[src/rtl/hazard_unit_sb_pkg.sv]
// Shared types for the RV32 hazard controller: write-back source encodings,
// hazard cause and the control vector each cause maps to.
package hazard_unit_sb_pkg;

  localparam int XLEN_DEF  = 32;
  localparam int NREG_DEF  = 32;
  localparam int RW_DEF    = $clog2(NREG_DEF);
  localparam int CNT_W_DEF = 32;

  typedef enum logic [1:0] {
    WD_ALU  = 2'd0,
    WD_DRAM = 2'd1,
    WD_PC4  = 2'd2,
    WD_IMM  = 2'd3
  } wd_sel_e;

  typedef enum logic [1:0] {
    HZ_NONE = 2'd0,
    HZ_MEM  = 2'd1,
    HZ_BR   = 2'd2,
    HZ_DATA = 2'd3
  } hz_cause_e;

  typedef struct packed {
    logic keep_pc;
    logic stall_if_id;
    logic stall_id_ex;
    logic stall_ex_mem;
    logic flush_if_id;
    logic flush_id_ex;
  } hz_ctrl_t;

  // A redirect discards the wrong-path instruction in ID, so it never stalls.
  function automatic hz_ctrl_t ctrl_for(input hz_cause_e cause);
    hz_ctrl_t c;
    c = '0;
    case (cause)
      HZ_MEM: begin
        c.keep_pc      = 1'b1;
        c.stall_if_id  = 1'b1;
        c.stall_id_ex  = 1'b1;
        c.stall_ex_mem = 1'b1;
      end
      HZ_BR: begin
        c.flush_if_id = 1'b1;
        c.flush_id_ex = 1'b1;
      end
      HZ_DATA: begin
        c.keep_pc     = 1'b1;
        c.stall_if_id = 1'b1;
        c.flush_id_ex = 1'b1;
      end
      default: c = '0;
    endcase
    return c;
  endfunction

endpackage

[src/rtl/hazard_unit_sb_if.sv]
// Signal bundle between the pipeline datapath and the hazard controller.
interface hazard_unit_sb_if
  import hazard_unit_sb_pkg::*;
#(
  parameter int XLEN  = XLEN_DEF,
  parameter int NREG  = NREG_DEF,
  parameter int CNT_W = CNT_W_DEF
);
  localparam int RW = $clog2(NREG);

  logic            rs1_used_ID;
  logic            rs2_used_ID;
  logic [RW-1:0]   rR1_ID;
  logic [RW-1:0]   rR2_ID;
  logic            valid_EX;
  logic [RW-1:0]   wR_EX;
  logic [RW-1:0]   wR_MEM;
  logic [RW-1:0]   wR_WB;
  logic            rf_we_EX;
  logic            rf_we_MEM;
  logic            rf_we_WB;
  logic [XLEN-1:0] rf_wd_EX;
  logic [XLEN-1:0] rf_wd_MEM;
  logic [XLEN-1:0] rf_wd_WB;
  logic            long_EX;
  logic            lr_wb_valid;
  logic [RW-1:0]   lr_wb_rd;
  logic            mem_stall;
  logic            take_branch_EX;
  logic            cnt_clr;

  logic            keep_pc;
  logic            stall_IF_ID;
  logic            stall_ID_EX;
  logic            stall_EX_MEM;
  logic            flush_IF_ID;
  logic            flush_ID_EX;
  logic            fwd_rD1e_EX;
  logic            fwd_rD2e_EX;
  logic [XLEN-1:0] fwd_rD1_EX;
  logic [XLEN-1:0] fwd_rD2_EX;
  logic [NREG-1:0] sb_pending;
  logic [CNT_W-1:0] cnt_stall;
  logic [CNT_W-1:0] cnt_flush;
  logic [CNT_W-1:0] cnt_lduse;

  modport master (
    output rs1_used_ID, rs2_used_ID, rR1_ID, rR2_ID, valid_EX,
           wR_EX, wR_MEM, wR_WB, rf_we_EX, rf_we_MEM, rf_we_WB,
           rf_wd_EX, rf_wd_MEM, rf_wd_WB, long_EX, lr_wb_valid, lr_wb_rd,
           mem_stall, take_branch_EX, cnt_clr,
    input  keep_pc, stall_IF_ID, stall_ID_EX, stall_EX_MEM, flush_IF_ID,
           flush_ID_EX, fwd_rD1e_EX, fwd_rD2e_EX, fwd_rD1_EX, fwd_rD2_EX,
           sb_pending, cnt_stall, cnt_flush, cnt_lduse
  );

  modport slave (
    input  rs1_used_ID, rs2_used_ID, rR1_ID, rR2_ID, valid_EX,
           wR_EX, wR_MEM, wR_WB, rf_we_EX, rf_we_MEM, rf_we_WB,
           rf_wd_EX, rf_wd_MEM, rf_wd_WB, long_EX, lr_wb_valid, lr_wb_rd,
           mem_stall, take_branch_EX, cnt_clr,
    output keep_pc, stall_IF_ID, stall_ID_EX, stall_EX_MEM, flush_IF_ID,
           flush_ID_EX, fwd_rD1e_EX, fwd_rD2e_EX, fwd_rD1_EX, fwd_rD2_EX,
           sb_pending, cnt_stall, cnt_flush, cnt_lduse
  );

endinterface

[src/rtl/hazard_unit_sb_scoreboard.sv]
// Pending-write scoreboard for long-latency results: one bit per register,
// with same-cycle write-back bypass detection for both ID sources.
module hazard_scoreboard #(
  parameter int NREG = 32,
  parameter int RW   = $clog2(NREG)
) (
  input  logic            clk,
  input  logic            rst_n,
  input  logic            set_en,
  input  logic [RW-1:0]   set_idx,
  input  logic            clr_en,
  input  logic [RW-1:0]   clr_idx,
  input  logic            rs1_used,
  input  logic            rs2_used,
  input  logic [RW-1:0]   rr1,
  input  logic [RW-1:0]   rr2,
  output logic [NREG-1:0] sb_pending,
  output logic            hit1,
  output logic            hit2,
  output logic            byp1,
  output logic            byp2
);

  logic [NREG-1:0] sb_q;
  logic [NREG-1:0] sb_nxt;

  // Set is applied after clear so a new long-latency writer wins the tie.
  always_comb begin
    sb_nxt = sb_q;
    if (clr_en && clr_idx != '0) sb_nxt[clr_idx] = 1'b0;
    if (set_en && set_idx != '0) sb_nxt[set_idx] = 1'b1;
  end

  always_ff @(posedge clk or negedge rst_n) begin
    if (!rst_n) sb_q <= '0;
    else        sb_q <= sb_nxt;
  end

  assign sb_pending = sb_q;
  assign hit1 = rs1_used && sb_q[rr1];
  assign hit2 = rs2_used && sb_q[rr2];
  assign byp1 = hit1 && clr_en && (clr_idx == rr1);
  assign byp2 = hit2 && clr_en && (clr_idx == rr2);

endmodule

[src/rtl/hazard_unit_sb.sv]
// Hazard controller for the 5-stage RV32 core: EX>MEM>WB forwarding, scoreboard
// stalls for long-latency loads, memory freeze, branch flush and perf counters.
module hazard_unit_sb
  import hazard_unit_sb_pkg::*;
#(
  parameter int XLEN  = XLEN_DEF,
  parameter int NREG  = NREG_DEF,
  parameter int CNT_W = CNT_W_DEF
) (
  input logic             clk,
  input logic             rst_n,
  hazard_unit_sb_if.slave hz
);

  localparam int RW = $clog2(NREG);

  function automatic logic raw(input logic used, input logic [RW-1:0] rr,
                               input logic [RW-1:0] wr, input logic we);
    return used && (rr == wr) && we && (wr != '0);
  endfunction

  // A pending scoreboard bit means MEM/WB hold stale data for that register.
  function automatic logic [XLEN:0] fwd_pick(input logic hit_ex, input logic byp,
                                             input logic sb_blk, input logic hit_mem,
                                             input logic hit_wb,
                                             input logic [XLEN-1:0] d_ex,
                                             input logic [XLEN-1:0] d_mem,
                                             input logic [XLEN-1:0] d_wb);
    logic [XLEN:0] r;
    r = '0;
    if (hit_ex)                  r = {1'b1, d_ex};
    else if (byp)                r = {1'b1, d_wb};
    else if (!sb_blk && hit_mem) r = {1'b1, d_mem};
    else if (!sb_blk && hit_wb)  r = {1'b1, d_wb};
    return r;
  endfunction

  function automatic logic [CNT_W-1:0] sat_inc(input logic [CNT_W-1:0] c);
    return (c == '1) ? c : c + 1'b1;
  endfunction

  logic raw_ex1, raw_ex2, raw_mem1, raw_mem2, raw_wb1, raw_wb2;
  logic hit1, hit2, byp1, byp2;
  logic sb_set, data_haz;
  logic [XLEN:0] fwd1, fwd2;
  hz_cause_e cause;
  hz_ctrl_t  ctrl;
  logic [CNT_W-1:0] cnt_stall_r, cnt_flush_r, cnt_lduse_r;

  assign raw_ex1  = raw(hz.rs1_used_ID, hz.rR1_ID, hz.wR_EX,  hz.rf_we_EX);
  assign raw_ex2  = raw(hz.rs2_used_ID, hz.rR2_ID, hz.wR_EX,  hz.rf_we_EX);
  assign raw_mem1 = raw(hz.rs1_used_ID, hz.rR1_ID, hz.wR_MEM, hz.rf_we_MEM);
  assign raw_mem2 = raw(hz.rs2_used_ID, hz.rR2_ID, hz.wR_MEM, hz.rf_we_MEM);
  assign raw_wb1  = raw(hz.rs1_used_ID, hz.rR1_ID, hz.wR_WB,  hz.rf_we_WB);
  assign raw_wb2  = raw(hz.rs2_used_ID, hz.rR2_ID, hz.wR_WB,  hz.rf_we_WB);

  assign sb_set = !hz.mem_stall && hz.valid_EX && hz.long_EX &&
                  hz.rf_we_EX && (hz.wR_EX != '0);

  hazard_scoreboard #(.NREG(NREG), .RW(RW)) u_sb (
    .clk        (clk),
    .rst_n      (rst_n),
    .set_en     (sb_set),
    .set_idx    (hz.wR_EX),
    .clr_en     (hz.lr_wb_valid),
    .clr_idx    (hz.lr_wb_rd),
    .rs1_used   (hz.rs1_used_ID),
    .rs2_used   (hz.rs2_used_ID),
    .rr1        (hz.rR1_ID),
    .rr2        (hz.rR2_ID),
    .sb_pending (hz.sb_pending),
    .hit1       (hit1),
    .hit2       (hit2),
    .byp1       (byp1),
    .byp2       (byp2)
  );

  assign fwd1 = fwd_pick(raw_ex1, byp1, hit1, raw_mem1, raw_wb1,
                         hz.rf_wd_EX, hz.rf_wd_MEM, hz.rf_wd_WB);
  assign fwd2 = fwd_pick(raw_ex2, byp2, hit2, raw_mem2, raw_wb2,
                         hz.rf_wd_EX, hz.rf_wd_MEM, hz.rf_wd_WB);
  assign {hz.fwd_rD1e_EX, hz.fwd_rD1_EX} = fwd1;
  assign {hz.fwd_rD2e_EX, hz.fwd_rD2_EX} = fwd2;

  assign data_haz = (hz.long_EX && hz.valid_EX && (raw_ex1 || raw_ex2)) ||
                    (hit1 && !byp1) || (hit2 && !byp2);

  always_comb begin
    cause = HZ_NONE;
    if (hz.mem_stall)           cause = HZ_MEM;
    else if (hz.take_branch_EX) cause = HZ_BR;
    else if (data_haz)          cause = HZ_DATA;
  end

  assign ctrl            = ctrl_for(cause);
  assign hz.keep_pc      = ctrl.keep_pc;
  assign hz.stall_IF_ID  = ctrl.stall_if_id;
  assign hz.stall_ID_EX  = ctrl.stall_id_ex;
  assign hz.stall_EX_MEM = ctrl.stall_ex_mem;
  assign hz.flush_IF_ID  = ctrl.flush_if_id;
  assign hz.flush_ID_EX  = ctrl.flush_id_ex;

  // Counter stage: one cycle behind the cause that bumps it.
  always_ff @(posedge clk or negedge rst_n) begin
    if (!rst_n) begin
      cnt_stall_r <= '0;
      cnt_flush_r <= '0;
      cnt_lduse_r <= '0;
    end else if (hz.cnt_clr) begin
      cnt_stall_r <= '0;
      cnt_flush_r <= '0;
      cnt_lduse_r <= '0;
    end else begin
      if (ctrl.keep_pc)      cnt_stall_r <= sat_inc(cnt_stall_r);
      if (cause == HZ_BR)    cnt_flush_r <= sat_inc(cnt_flush_r);
      if (cause == HZ_DATA)  cnt_lduse_r <= sat_inc(cnt_lduse_r);
    end
  end

  assign hz.cnt_stall = cnt_stall_r;
  assign hz.cnt_flush = cnt_flush_r;
  assign hz.cnt_lduse = cnt_lduse_r;

endmodule

[src/flat_wrapper.sv]
// flat-port wrapper written by rule: the top's interface ports become plain ports
module hazard_unit_sb_flat import hazard_unit_sb_pkg::*;
#(
  parameter int XLEN  = XLEN_DEF,
  parameter int NREG  = NREG_DEF,
  parameter int CNT_W = CNT_W_DEF
)
  (clk, rst_n, hz_rs1_used_ID, hz_rs2_used_ID, hz_rR1_ID, hz_rR2_ID, hz_valid_EX, hz_wR_EX, hz_wR_MEM, hz_wR_WB, hz_rf_we_EX, hz_rf_we_MEM, hz_rf_we_WB, hz_rf_wd_EX, hz_rf_wd_MEM, hz_rf_wd_WB, hz_long_EX, hz_lr_wb_valid, hz_lr_wb_rd, hz_mem_stall, hz_take_branch_EX, hz_cnt_clr, hz_keep_pc, hz_stall_IF_ID, hz_stall_ID_EX, hz_stall_EX_MEM, hz_flush_IF_ID, hz_flush_ID_EX, hz_fwd_rD1e_EX, hz_fwd_rD2e_EX, hz_fwd_rD1_EX, hz_fwd_rD2_EX, hz_sb_pending, hz_cnt_stall, hz_cnt_flush, hz_cnt_lduse);
  hazard_unit_sb_if #(.XLEN(XLEN), .NREG(NREG), .CNT_W(CNT_W)) hz_i ();
  input logic clk;
  input logic rst_n;
  input wire logic [$bits(hz_i.rs1_used_ID)-1:0] hz_rs1_used_ID;
  input wire logic [$bits(hz_i.rs2_used_ID)-1:0] hz_rs2_used_ID;
  input wire logic [$bits(hz_i.rR1_ID)-1:0] hz_rR1_ID;
  input wire logic [$bits(hz_i.rR2_ID)-1:0] hz_rR2_ID;
  input wire logic [$bits(hz_i.valid_EX)-1:0] hz_valid_EX;
  input wire logic [$bits(hz_i.wR_EX)-1:0] hz_wR_EX;
  input wire logic [$bits(hz_i.wR_MEM)-1:0] hz_wR_MEM;
  input wire logic [$bits(hz_i.wR_WB)-1:0] hz_wR_WB;
  input wire logic [$bits(hz_i.rf_we_EX)-1:0] hz_rf_we_EX;
  input wire logic [$bits(hz_i.rf_we_MEM)-1:0] hz_rf_we_MEM;
  input wire logic [$bits(hz_i.rf_we_WB)-1:0] hz_rf_we_WB;
  input wire logic [$bits(hz_i.rf_wd_EX)-1:0] hz_rf_wd_EX;
  input wire logic [$bits(hz_i.rf_wd_MEM)-1:0] hz_rf_wd_MEM;
  input wire logic [$bits(hz_i.rf_wd_WB)-1:0] hz_rf_wd_WB;
  input wire logic [$bits(hz_i.long_EX)-1:0] hz_long_EX;
  input wire logic [$bits(hz_i.lr_wb_valid)-1:0] hz_lr_wb_valid;
  input wire logic [$bits(hz_i.lr_wb_rd)-1:0] hz_lr_wb_rd;
  input wire logic [$bits(hz_i.mem_stall)-1:0] hz_mem_stall;
  input wire logic [$bits(hz_i.take_branch_EX)-1:0] hz_take_branch_EX;
  input wire logic [$bits(hz_i.cnt_clr)-1:0] hz_cnt_clr;
  output wire logic [$bits(hz_i.keep_pc)-1:0] hz_keep_pc;
  output wire logic [$bits(hz_i.stall_IF_ID)-1:0] hz_stall_IF_ID;
  output wire logic [$bits(hz_i.stall_ID_EX)-1:0] hz_stall_ID_EX;
  output wire logic [$bits(hz_i.stall_EX_MEM)-1:0] hz_stall_EX_MEM;
  output wire logic [$bits(hz_i.flush_IF_ID)-1:0] hz_flush_IF_ID;
  output wire logic [$bits(hz_i.flush_ID_EX)-1:0] hz_flush_ID_EX;
  output wire logic [$bits(hz_i.fwd_rD1e_EX)-1:0] hz_fwd_rD1e_EX;
  output wire logic [$bits(hz_i.fwd_rD2e_EX)-1:0] hz_fwd_rD2e_EX;
  output wire logic [$bits(hz_i.fwd_rD1_EX)-1:0] hz_fwd_rD1_EX;
  output wire logic [$bits(hz_i.fwd_rD2_EX)-1:0] hz_fwd_rD2_EX;
  output wire logic [$bits(hz_i.sb_pending)-1:0] hz_sb_pending;
  output wire logic [$bits(hz_i.cnt_stall)-1:0] hz_cnt_stall;
  output wire logic [$bits(hz_i.cnt_flush)-1:0] hz_cnt_flush;
  output wire logic [$bits(hz_i.cnt_lduse)-1:0] hz_cnt_lduse;
  assign hz_i.rs1_used_ID = hz_rs1_used_ID;
  assign hz_i.rs2_used_ID = hz_rs2_used_ID;
  assign hz_i.rR1_ID = hz_rR1_ID;
  assign hz_i.rR2_ID = hz_rR2_ID;
  assign hz_i.valid_EX = hz_valid_EX;
  assign hz_i.wR_EX = hz_wR_EX;
  assign hz_i.wR_MEM = hz_wR_MEM;
  assign hz_i.wR_WB = hz_wR_WB;
  assign hz_i.rf_we_EX = hz_rf_we_EX;
  assign hz_i.rf_we_MEM = hz_rf_we_MEM;
  assign hz_i.rf_we_WB = hz_rf_we_WB;
  assign hz_i.rf_wd_EX = hz_rf_wd_EX;
  assign hz_i.rf_wd_MEM = hz_rf_wd_MEM;
  assign hz_i.rf_wd_WB = hz_rf_wd_WB;
  assign hz_i.long_EX = hz_long_EX;
  assign hz_i.lr_wb_valid = hz_lr_wb_valid;
  assign hz_i.lr_wb_rd = hz_lr_wb_rd;
  assign hz_i.mem_stall = hz_mem_stall;
  assign hz_i.take_branch_EX = hz_take_branch_EX;
  assign hz_i.cnt_clr = hz_cnt_clr;
  assign hz_keep_pc = hz_i.keep_pc;
  assign hz_stall_IF_ID = hz_i.stall_IF_ID;
  assign hz_stall_ID_EX = hz_i.stall_ID_EX;
  assign hz_stall_EX_MEM = hz_i.stall_EX_MEM;
  assign hz_flush_IF_ID = hz_i.flush_IF_ID;
  assign hz_flush_ID_EX = hz_i.flush_ID_EX;
  assign hz_fwd_rD1e_EX = hz_i.fwd_rD1e_EX;
  assign hz_fwd_rD2e_EX = hz_i.fwd_rD2e_EX;
  assign hz_fwd_rD1_EX = hz_i.fwd_rD1_EX;
  assign hz_fwd_rD2_EX = hz_i.fwd_rD2_EX;
  assign hz_sb_pending = hz_i.sb_pending;
  assign hz_cnt_stall = hz_i.cnt_stall;
  assign hz_cnt_flush = hz_i.cnt_flush;
  assign hz_cnt_lduse = hz_i.cnt_lduse;
  hazard_unit_sb #(.XLEN(XLEN), .NREG(NREG), .CNT_W(CNT_W)) u_core (.clk(clk), .rst_n(rst_n), .hz(hz_i));
endmodule
[config.mk]
export PLATFORM = ihp-sg13g2
export DESIGN_NAME = hazard_unit_sb_flat
export DESIGN_NICKNAME = d
export VERILOG_FILES = /design/src/rtl/hazard_unit_sb_pkg.sv /design/src/rtl/hazard_unit_sb_if.sv /design/src/rtl/hazard_unit_sb_scoreboard.sv /design/src/rtl/hazard_unit_sb.sv /design/src/flat_wrapper.sv
export SDC_FILE = /design/constraint.sdc
export NUM_CORES = 1
export LEC_CHECK = 0
export BUFFER_PORTS_ARGS = -buffer_cell sg13g2_buf_2
export CAP_MARGIN = 10
export CORE_AREA = 20 20 198 201
export CTS_CLUSTER_DIAMETER = 40
export CTS_CLUSTER_SIZE = 4
export DETAILED_ROUTE_END_ITERATION = 12
export DIE_AREA = 0 0 218 221
export PLACE_DENSITY = 0.8
export SLEW_MARGIN = 15
export SYNTH_ARGS = -nofsm -noshare
export SYNTH_HDL_FRONTEND = slang
export SYNTH_HIERARCHICAL = 1
export SYNTH_SLANG_ARGS = --single-unit
[constraint.sdc]
create_clock -name clk -period 5.7 [get_ports clk]
set_clock_uncertainty 0.2 [all_clocks]
set_input_delay 0.57 -clock clk [delete_from_list [all_inputs] [get_ports clk]]
set_output_delay 0.57 -clock clk [all_outputs]
set_load 0.005 [all_outputs]
==> results of run 1 <==
-- kinds of logic (layout without fill, tap and decap cells) --
group | after synthesis | in the layout | share of synthesized area (%)
buffers and inverters | 175 | 569 | 7.58
other | 1 | 1 | 0.0426
flip-flops | 127 | 127 | 36.5
multiplexers | 74 | 74 | 9.05
AND/OR/NAND/NOR | 470 | 470 | 25.5
AO/OA/AOI/OAI | 269 | 269 | 15.8
XOR/XNOR | 66 | 66 | 5.62
-- final timing paths --
path	endpoint	slack [ps]	cells past startpoint
worst min-delay path	u_core/hz.cnt_lduse[31]	120	2
max in group asynchronous	u_core/u_sb/sb_pending[6]	3840	6
worst max-delay path	hz_fwd_rD1_EX[19]	1450	18
worst min register to register	u_core/hz.cnt_lduse[31]	120	2
worst max register to register	u_core/hz.cnt_stall[23]	3110	13
min in group asynchronous	u_core/hz.cnt_stall[12]	250	1
-- report_power, final --
part           total, mW  internal (mW)  switching [mW]
combinational      0.198         0.0895           0.109
sequential          1.25           1.23          0.0161
clock               1.17          0.830           0.335
-- placed cells by master, fill, tap and decap left out, types with 2 or more instances in the layout --
cell               n
sg13g2_buf_2     337
sg13g2_o21ai_1   136
sg13g2_dfrbpq_1  127
sg13g2_buf_1     101
sg13g2_nand2_1   100
sg13g2_nand3_1    83
sg13g2_inv_1      82
sg13g2_nor2_1     76
sg13g2_mux2_1     63
sg13g2_a21oi_1    53
sg13g2_xor2_1     45
sg13g2_nand4_1    45
sg13g2_nor2b_1    43
sg13g2_a21o_1     36
sg13g2_buf_8      33
sg13g2_a22oi_1    33
sg13g2_nor3_1     22
sg13g2_xnor2_1    21
sg13g2_nor4_1     17
sg13g2_and4_1     17
sg13g2_buf_16     16
sg13g2_and3_1     14
sg13g2_nand2b_1   12
sg13g2_and2_1     10
sg13g2_a221oi_1   10
sg13g2_mux4_1     10
sg13g2_nand3b_1    8
sg13g2_or2_1       6
sg13g2_or4_1       5
sg13g2_nor4_2      4
sg13g2_or3_1       3
sg13g2_nor2_2      2
-- per-stage QoR --
step	hold WS, ps	cell area, um^2	instances
after CTS	117	21500	1576
after global routing	103	21500	1576
after global placement	104	20000	1526
final	121	21500	1576
after detailed placement	112	20000	1526
after floorplan	88.2	17100	1182
-- metal layers --
| metal | share of wire, % | vias up | routed length, um |
|---|---|---|---|
| Metal5 | 0.022 | - | 10 |
| Metal4 | 3.8 | 2 | 1710 |
| Metal3 | 46 | 368 | 20700 |
| Metal2 | 50 | 4752 | 22600 |
| Metal1 | - | 5054 | - |
-- layout make-up --
cell class | count | area, um^2 | share of cell area (%)
clock inverters | 1 | 5.44 | 0.0253
flip-flops and latches | 127 | 6220 | 28.9
inverters | 81 | 441 | 2.05
multi-input cells | 879 | 9530 | 44.3
repair buffers | 438 | 3790 | 17.6
tie cells | 1 | 7.26 | 0.0338
clock buffers | 49 | 1500 | 7.00
-- worst min-delay path, stage by stage, from the launching register on --
cell	delay [ps]
sg13g2_dfrbpq_1	180
sg13g2_inv_1	50
sg13g2_a21oi_1	60
-- state kept, by name (all words and copies together), names as in the netlist --
| register | count |
|---|---|
| u_core/hz.cnt_lduse | 32 |
| u_core/hz.cnt_flush | 32 |
| u_core/u_sb/sb_pending | 31 |
| u_core/hz.cnt_stall | 32 |
==> summary.txt, run 1 <==
Critical path
  – Cells traversed along the worst timing path: buf_2, buf_1, buf_1, mux4_1, nor2_1, nor4_1, a221oi_1, nor2_1, nor2b_1, nand2_1, nor4_1, buf_1, buf_1, buf_1, buf_1, a22oi_1, o21ai_1, buf_2
  – Critical path fanouts, max: 8
  – Reg-to-Reg Start: u_core/u_sb/sb_pending[20]
  – Data arrival, critical path: 3480 ps
  – Type of the worst setup path: in -> out
  – Critical Path Start: hz_rR1_ID[2]
  – CP top delay family: buffers and inverters
  – Slowest cell delay on critical path: 500 ps
  – Crit end category: output port
  – Crit path required time: 4930 ps
  – Count of buffer and inverter cells on the critical path: 8
  – Slowest stage cell on the critical path: sg13g2_nor4_1
  – Kind of launch point of the worst setup path: input port
  – Most frequent cell on the critical path: sg13g2_buf_1

Worst hold path
  – Hold path startpoint: u_core/hz.cnt_lduse[31]
  – Class of the worst hold path: reg -> reg

Layout
  – Fraction of layout cells with a size suffix above 1: 25.2%
  – Signed area change from the synthesized netlist to the final layout: 26.1%
  – Number of filler instances in the final layout: 1579
  – Core occupancy in the finished layout: 68.1%
  – # nets final: 1716
  – Number of antenna repair diodes: 0

STA
  – Aggregate negative setup slack: 0 ps
  – Fmax: 235 MHz
  – Count of final setup violators: 0
  – RSZ-0062 raised after global routing: false
  – Final Cycle Share: 74.6%
  – Max-slew violation total from the final report: 0
  – Min setup slack post-route: 1450 ps
  – Shortest clock period the worst path allows after layout: 4250 ps
  – Hold Violations, Final: 0
  – Actual slew at the worst max-slew pin: 631 ps
  – Max-slew headroom at the worst pin: 74.8%
  – Max-fanout violation count: 1

Global route
  – Global-route Metal3 utilization: 19.2%
  – Antenna violations before repair: 0
  – Metal2 track utilization from global routing: 29.4%
  – Busiest metal layer after global routing: Metal2
  – Global-route congestion overflow total: 0
  – Largest net degree at the start of global routing: 17
  – Global-route Metal4 utilization: 0.0742%
  – Global-route wire length before repair: 67.9 mm
  – Gr usage total: 11.9%
  – Vias in the first global route: 9693

Placed design
  – Worst setup slack before clock tree synthesis: 1510 ps
  – Half-perimeter wire length after placement: 36.4 mm
  – Number of buffer cells added on primary ports: 337
  – Routability congestion estimate: 0.608

Yosys
  – Seq cells post-synth: 127
  – Total nets after synthesis: 1321
  – Synth area leaders: sg13g2_dfrbpq_1 (36%), sg13g2_o21ai_1 (7.2%), sg13g2_mux2_1 (6.7%)
  – Ys flop type: sg13g2_dfrbpq_1
  – Synthesized area per cell: 14.4 um^2
  – Top cell types by occurrence after synthesis: sg13g2_o21ai_1 (136), sg13g2_dfrbpq_1 (127), sg13g2_nand2_1 (100)
  – Synthesized area: 0.0171 mm^2
  – Most numerous cell in the Yosys netlist: sg13g2_o21ai_1
  – Synthesis Warnings: 5
  – Synthesized instance count: 1182
  – Top cell type's share of synthesized area: 36.5%
  – Unique cell type count in the Yosys netlist: 38
  – Cell taking the most area after synthesis: sg13g2_dfrbpq_1
  – Share of synthesized area occupied by flip-flops and latches: 36.5%

Die
  – Count of pins on the block boundary: 339
  – Cell row count: 47
  – Die Span X: 218 um
  – Vertical extent of the die: 221 um
  – Floorplan die area: 0.0482 mm^2
  – Initial standard-cell utilization of the core: 54.0%
  – Num tapcells: 0
  – Core area: 0.0316 mm^2

Clock tree
  – TritonCTS clock tree: done
  – Clock Latency Late Sink: 360 ps
  – CTS HTree Levels: 5
  – Master cell of the clock root buffer: sg13g2_buf_8
  – Maximum clock insertion buffer count: 3
  – Post-CTS setup buffers: 0
  – CTS hold repair buffers: 0
  – Clk slew on worst S/H paths: 20 ps
  – Number of buffers added by the clock tree synthesis step: 49
  – Num Clock Sinks: 127
  – Number of gates resized after cts: 0

Drt
  – Number of DRC markers in iteration 0: 657
  – Vias post-DR: 10200
  – Average routed wire per standard cell: 28.6 um
  – Mean number of vias per cell: 6.46
  – Detailed-route wire length: 45.1 mm
  – Number of antenna-violating nets in the routed design: 0
  – Remaining design rule violation count: 0
  – First-pass iteration count of the detailed router: 5

Run
  – Max Cap Viol: 0

Pwr
  – Power density cells: 121 mW/mm^2
  – Overall power: 2.61 mW
  – Worst vdd rail ir drop: 0.00164 V
  – Static Leak: 760 nW

Status
  – Status: complete, but fails checks
  – Violations in the final reports: fanout limit
No activity file was read; power rests on OpenSTA's default activity.
==> run 2, diff against run 1 <==
--- a/config.mk
+++ b/config.mk
@@ -5,14 +5,15 @@
 export SDC_FILE = /design/constraint.sdc
 export NUM_CORES = 1
 export LEC_CHECK = 0
+export ABC_AREA = 1
 export BUFFER_PORTS_ARGS = -buffer_cell sg13g2_buf_2
 export CAP_MARGIN = 10
-export CORE_AREA = 20 20 198 201
+export CORE_AREA = 20 20 208 211
 export CTS_CLUSTER_DIAMETER = 40
 export CTS_CLUSTER_SIZE = 4
 export DETAILED_ROUTE_END_ITERATION = 12
-export DIE_AREA = 0 0 218 221
-export PLACE_DENSITY = 0.8
+export DIE_AREA = 0 0 228 231
+export PLACE_DENSITY = 0.74
 export SLEW_MARGIN = 15
 export SYNTH_ARGS = -nofsm -noshare
 export SYNTH_HDL_FRONTEND = slang
==> constraint.sdc (replaced) <==
create_clock -name clk -period 3.9 [get_ports clk]
set_clock_uncertainty 0.2 [all_clocks]
set_input_delay 0.39 -clock clk [delete_from_list [all_inputs] [get_ports clk]]
set_output_delay 0.39 -clock clk [all_outputs]
set_load 0.005 [all_outputs]
==> run 2 against run 1 <==
The run still ends with fanout limit unresolved; routed wire length grew 6.7%; worst hold slack lost 87 ps; synthesized cell count grew 15%; area after synthesis shrank 2.2%; sequential share of layout area grew 0.34 points; critical endpoint is now hz_fwd_rD2_EX[14]; largest power group unchanged.
==> summary.txt, run 2 <==
Clock tree
  – CTS hold repair buffers: 0 (unchanged)
  – Post-CTS setup buffers: 0 (unchanged)
  – CTS HTree Levels: 5 (unchanged)
  – Clk slew on worst S/H paths: 20 ps (about the same)
  – TritonCTS clock tree: done
  – Clock Latency Late Sink: 360 ps (about the same)
  – Maximum clock insertion buffer count: 3 (unchanged)
  – Master cell of the clock root buffer: sg13g2_buf_8
  – Number of gates resized after cts: 0 (unchanged)
  – Number of buffers added by the clock tree synthesis step: 49 (unchanged)
  – Num Clock Sinks: 127 (unchanged)

Critical path
  – Critical Path Start: hz_rR2_ID[2]
  – Most frequent cell on the critical path: sg13g2_buf_1
  – Path depth of the worst reg2reg path: 16 (+3)
  – Slowest stage cell on the critical path: sg13g2_buf_1
  – Crit end category: output port
  – CP top delay family: simple AND/OR/NAND/NOR gates
  – Type of the worst setup path: in -> out
  – Crit path required time: 3310 ps (-1620 ps)
  – Endpoint of the worst-slack reg-to-reg timing path: u_core/hz.cnt_lduse[24]
  – Worst setup endpoint: hz_fwd_rD2_EX[14]
  – Reg2Reg Setup Slack: 930 ps (-2180 ps)
  – Slowest cell delay on critical path: 190 ps (-310 ps)
  – Cells traversed along the worst timing path: buf_2, buf_1, buf_1, nand2b_1, nand2_1, nand3_1, nand3_1, nand2_1, nor2b_2, nor2_1, nor2b_1, and2_1, nand4_1, nor4_1, nand2_1, inv_1, buf_1, buf_1, a21oi_1, a22oi_1, buf_2
  – Kind of launch point of the worst setup path: input port
  – Data arrival, critical path: 2700 ps (-780 ps)
  – Critical path fanouts, max: 8 (unchanged)
  – Number of logic stages on the critical path including buffering: 21 (+3)
  – Reg-to-Reg Start: u_core/hz.cnt_lduse[2]
  – Count of buffer and inverter cells on the critical path: 7 (-1)

Drt
  – Vias post-DR: 10800 (+6.3%)
  – Number of antenna-violating nets in the routed design: 0 (unchanged)
  – Average routed wire per standard cell: 27.0 um (-5.6%)
  – Detailed-route wire length: 48.1 mm (+6.7%)
  – Number of DRC markers in iteration 0: 813 (+24%)
  – Mean number of vias per cell: 6.07 (-5.9%)
  – First-pass iteration count of the detailed router: 5 (unchanged)
  – Remaining design rule violation count: 0 (unchanged)

Placed design
  – Number of buffer cells added on primary ports: 337 (unchanged)
  – Half-perimeter wire length after placement: 39.5 mm (+8.6%)
  – Routability congestion estimate: 0.568 (-6.6%)
  – Placed cell area: 0.0197 mm^2 (-1.3%)

Layout
  – Fraction of layout cells with a size suffix above 1: 24.0% (-1.2 points)
  – Final std cell area, no fill: 0.0213 mm^2 (-1.2%)
  – Signed area change from the synthesized netlist to the final layout: 27.4%
  – # nets final: 1921 (+12%)
  – Most frequent standard cell in the layout excluding fill and tap cells: sg13g2_buf_2
  – Number of antenna repair diodes: 0 (unchanged)
  – Leading cell types in the layout, fill and taps excluded: sg13g2_buf_2 (337), sg13g2_nand2_1 (260), sg13g2_inv_1 (187)
  – Core occupancy in the finished layout: 61.1% (-7.0 points)

Global route
  – Global-route congestion overflow total: 0 (unchanged)
  – Largest net degree at the start of global routing: 17 (unchanged)
  – Gr usage total: 11.6% (-0.25 points)
  – Antenna violations before repair: 0 (unchanged)
  – Global-route wire length before repair: 72.8 mm (+7.2%)
  – Vias in the first global route: 10500 (+8.0%)

Status
  – Violations in the final reports: fanout limit
  – Status: complete, but fails checks

Yosys
  – Dominant combinational cell family by area after synthesis: simple AND/OR/NAND/NOR gates
  – Most numerous cell in the Yosys netlist: sg13g2_nand2_1
  – Unique cell type count in the Yosys netlist: 34 (-11%)
  – Compound-gate portion of the synthesized area: 18.2% (+2.4 points)
  – Fraction of synthesized area in multiplexers: 0% (-9.1 points)
  – Synthesized area: 0.0167 mm^2 (-2.2%)
  – Total nets after synthesis: 1496 (+13%)
  – Top cell types by occurrence after synthesis: sg13g2_nand2_1 (260), sg13g2_inv_1 (186), sg13g2_nor2_1 (128)
  – Synth area leaders: sg13g2_dfrbpq_1 (37%), sg13g2_nand2_1 (11%), sg13g2_o21ai_1 (6.9%)
  – Ys flop type: sg13g2_dfrbpq_1
  – Share of synthesized area occupied by flip-flops and latches: 37.3% (+0.82 points)
  – Top cell type's share of synthesized area: 37.3% (+0.82 points)
  – Synthesized area per cell: 12.3 um^2 (-15%)
  – Area share of and/or/nand/nor cells after synthesis: 30.7% (+5.3 points)
  – Xor/xnor cell area share of the yosys netlist: 2.70% (-2.9 points)
  – Synthesized instance count: 1357 (+15%)
  – Seq cells post-synth: 127 (unchanged)
  – Synthesis Warnings: 5 (unchanged)
  – Cell taking the most area after synthesis: sg13g2_dfrbpq_1

STA
  – Actual slew at the worst max-slew pin: 382 ps (-249 ps)
  – Final Cycle Share: 84.5%
  – Worst hold slack after final layout: 34.4 ps (-86.6 ps)
  – Max-fanout violation count: 1 (unchanged)
  – RSZ-0062 raised after global routing: false
  – Shortest clock period the worst path allows after layout: 3290 ps
  – Aggregate negative setup slack: 0 ps (unchanged)
  – Max-slew headroom at the worst pin: 84.8% (+9.9 points)
  – Count of final setup violators: 0 (unchanged)
  – Fmax: 304 MHz
  – Hold Violations, Final: 0 (unchanged)
  – Max-slew violation total from the final report: 0 (unchanged)

Pwr
  – Worst vdd rail ir drop: 0.00533 V (+220%)
  – Power density cells: 181 mW/mm^2 (+49%)
  – Overall power: 3.84 mW (+47%)
  – Static Leak: 960 nW (+26%)

Die
  – Vertical extent of the die: 231 um (+4.5%)
  – Initial standard-cell utilization of the core: 48.0% (-6.1 points)
  – Count of pins on the block boundary: 339 (unchanged)
  – Die Span X: 228 um (+4.6%)
  – Cell row count: 49 (+4.3%)
  – Num tapcells: 0 (unchanged)
  – Core area: 0.0348 mm^2 (+10%)
  – Floorplan die area: 0.0527 mm^2 (+9.3%)

Run
  – Max Cap Viol: 0 (unchanged)

Worst hold path
  – Class of the worst hold path: in -> reg
==> run 2: worst min path at each step <==
stage | depth (start not counted) | slack, ps | end | start
2_1_floorplan | 2 | 80 | u_core/hz.cnt_lduse[4] | u_core/hz.cnt_lduse[4]
3_3_place_gp | 2 | 90 | u_core/hz.cnt_lduse[6] | u_core/hz.cnt_lduse[6]
3_5_place_dp | 2 | 100 | u_core/hz.cnt_stall[5] | u_core/hz.cnt_stall[5]
4_1_cts | 2 | 20 | u_core/hz.cnt_stall[0] | hz_cnt_clr
5_1_grt | 2 | 30 | u_core/hz.cnt_stall[0] | hz_cnt_clr
6_report | 2 | 30 | u_core/hz.cnt_stall[0] | hz_cnt_clr
==> run 2: kinds of logic after synthesis <==
logic type / count (synthesis)
flops: 127
simple gates: 618
xor+xnor: 31
other cells: 1
compound gates: 319
buf+inv: 261
==> run 2: worst register-to-register path: cells and delay by family (launching register included) <==
kind	cells	stage delay, ps
and+or+nand+nor	13	1990
buffers and inverters	3	440
DFF	1	230
==> run 2: final cells by class <==
type	instances	area [um^2]
multi-input combinational	968	8600
inverter	194	1100
timing repair buffer	441	3810
clock inverter	1	5.44
tie	1	7.26
sequential	127	6220
clock buffer	49	1500
fill	1964	13500
==> run 2: through the flow <==
stage	worst slack, ps	cells
after floorplan	1510	1357
after global placement	773	1731
after detailed placement	645	1731
after CTS	642	1781
after global routing	362	1781
final	606	1781
==> run 2: report_power, final <==
group / internal [mW] / switching (mW)
Clock: 1.21 / 0.490
Sequential: 1.80 / 0.0219
Combinational: 0.120 / 0.193
Total: 3.13 / 0.704
==> run 2: metal layers <==
metal,track usage [%],up-vias,wire length [um]
Metal1,-,5416,-
Metal2,27.7,4992,23000
Metal3,19.5,398,23200
Metal4,0.107,12,1860
Metal5,0,-,39
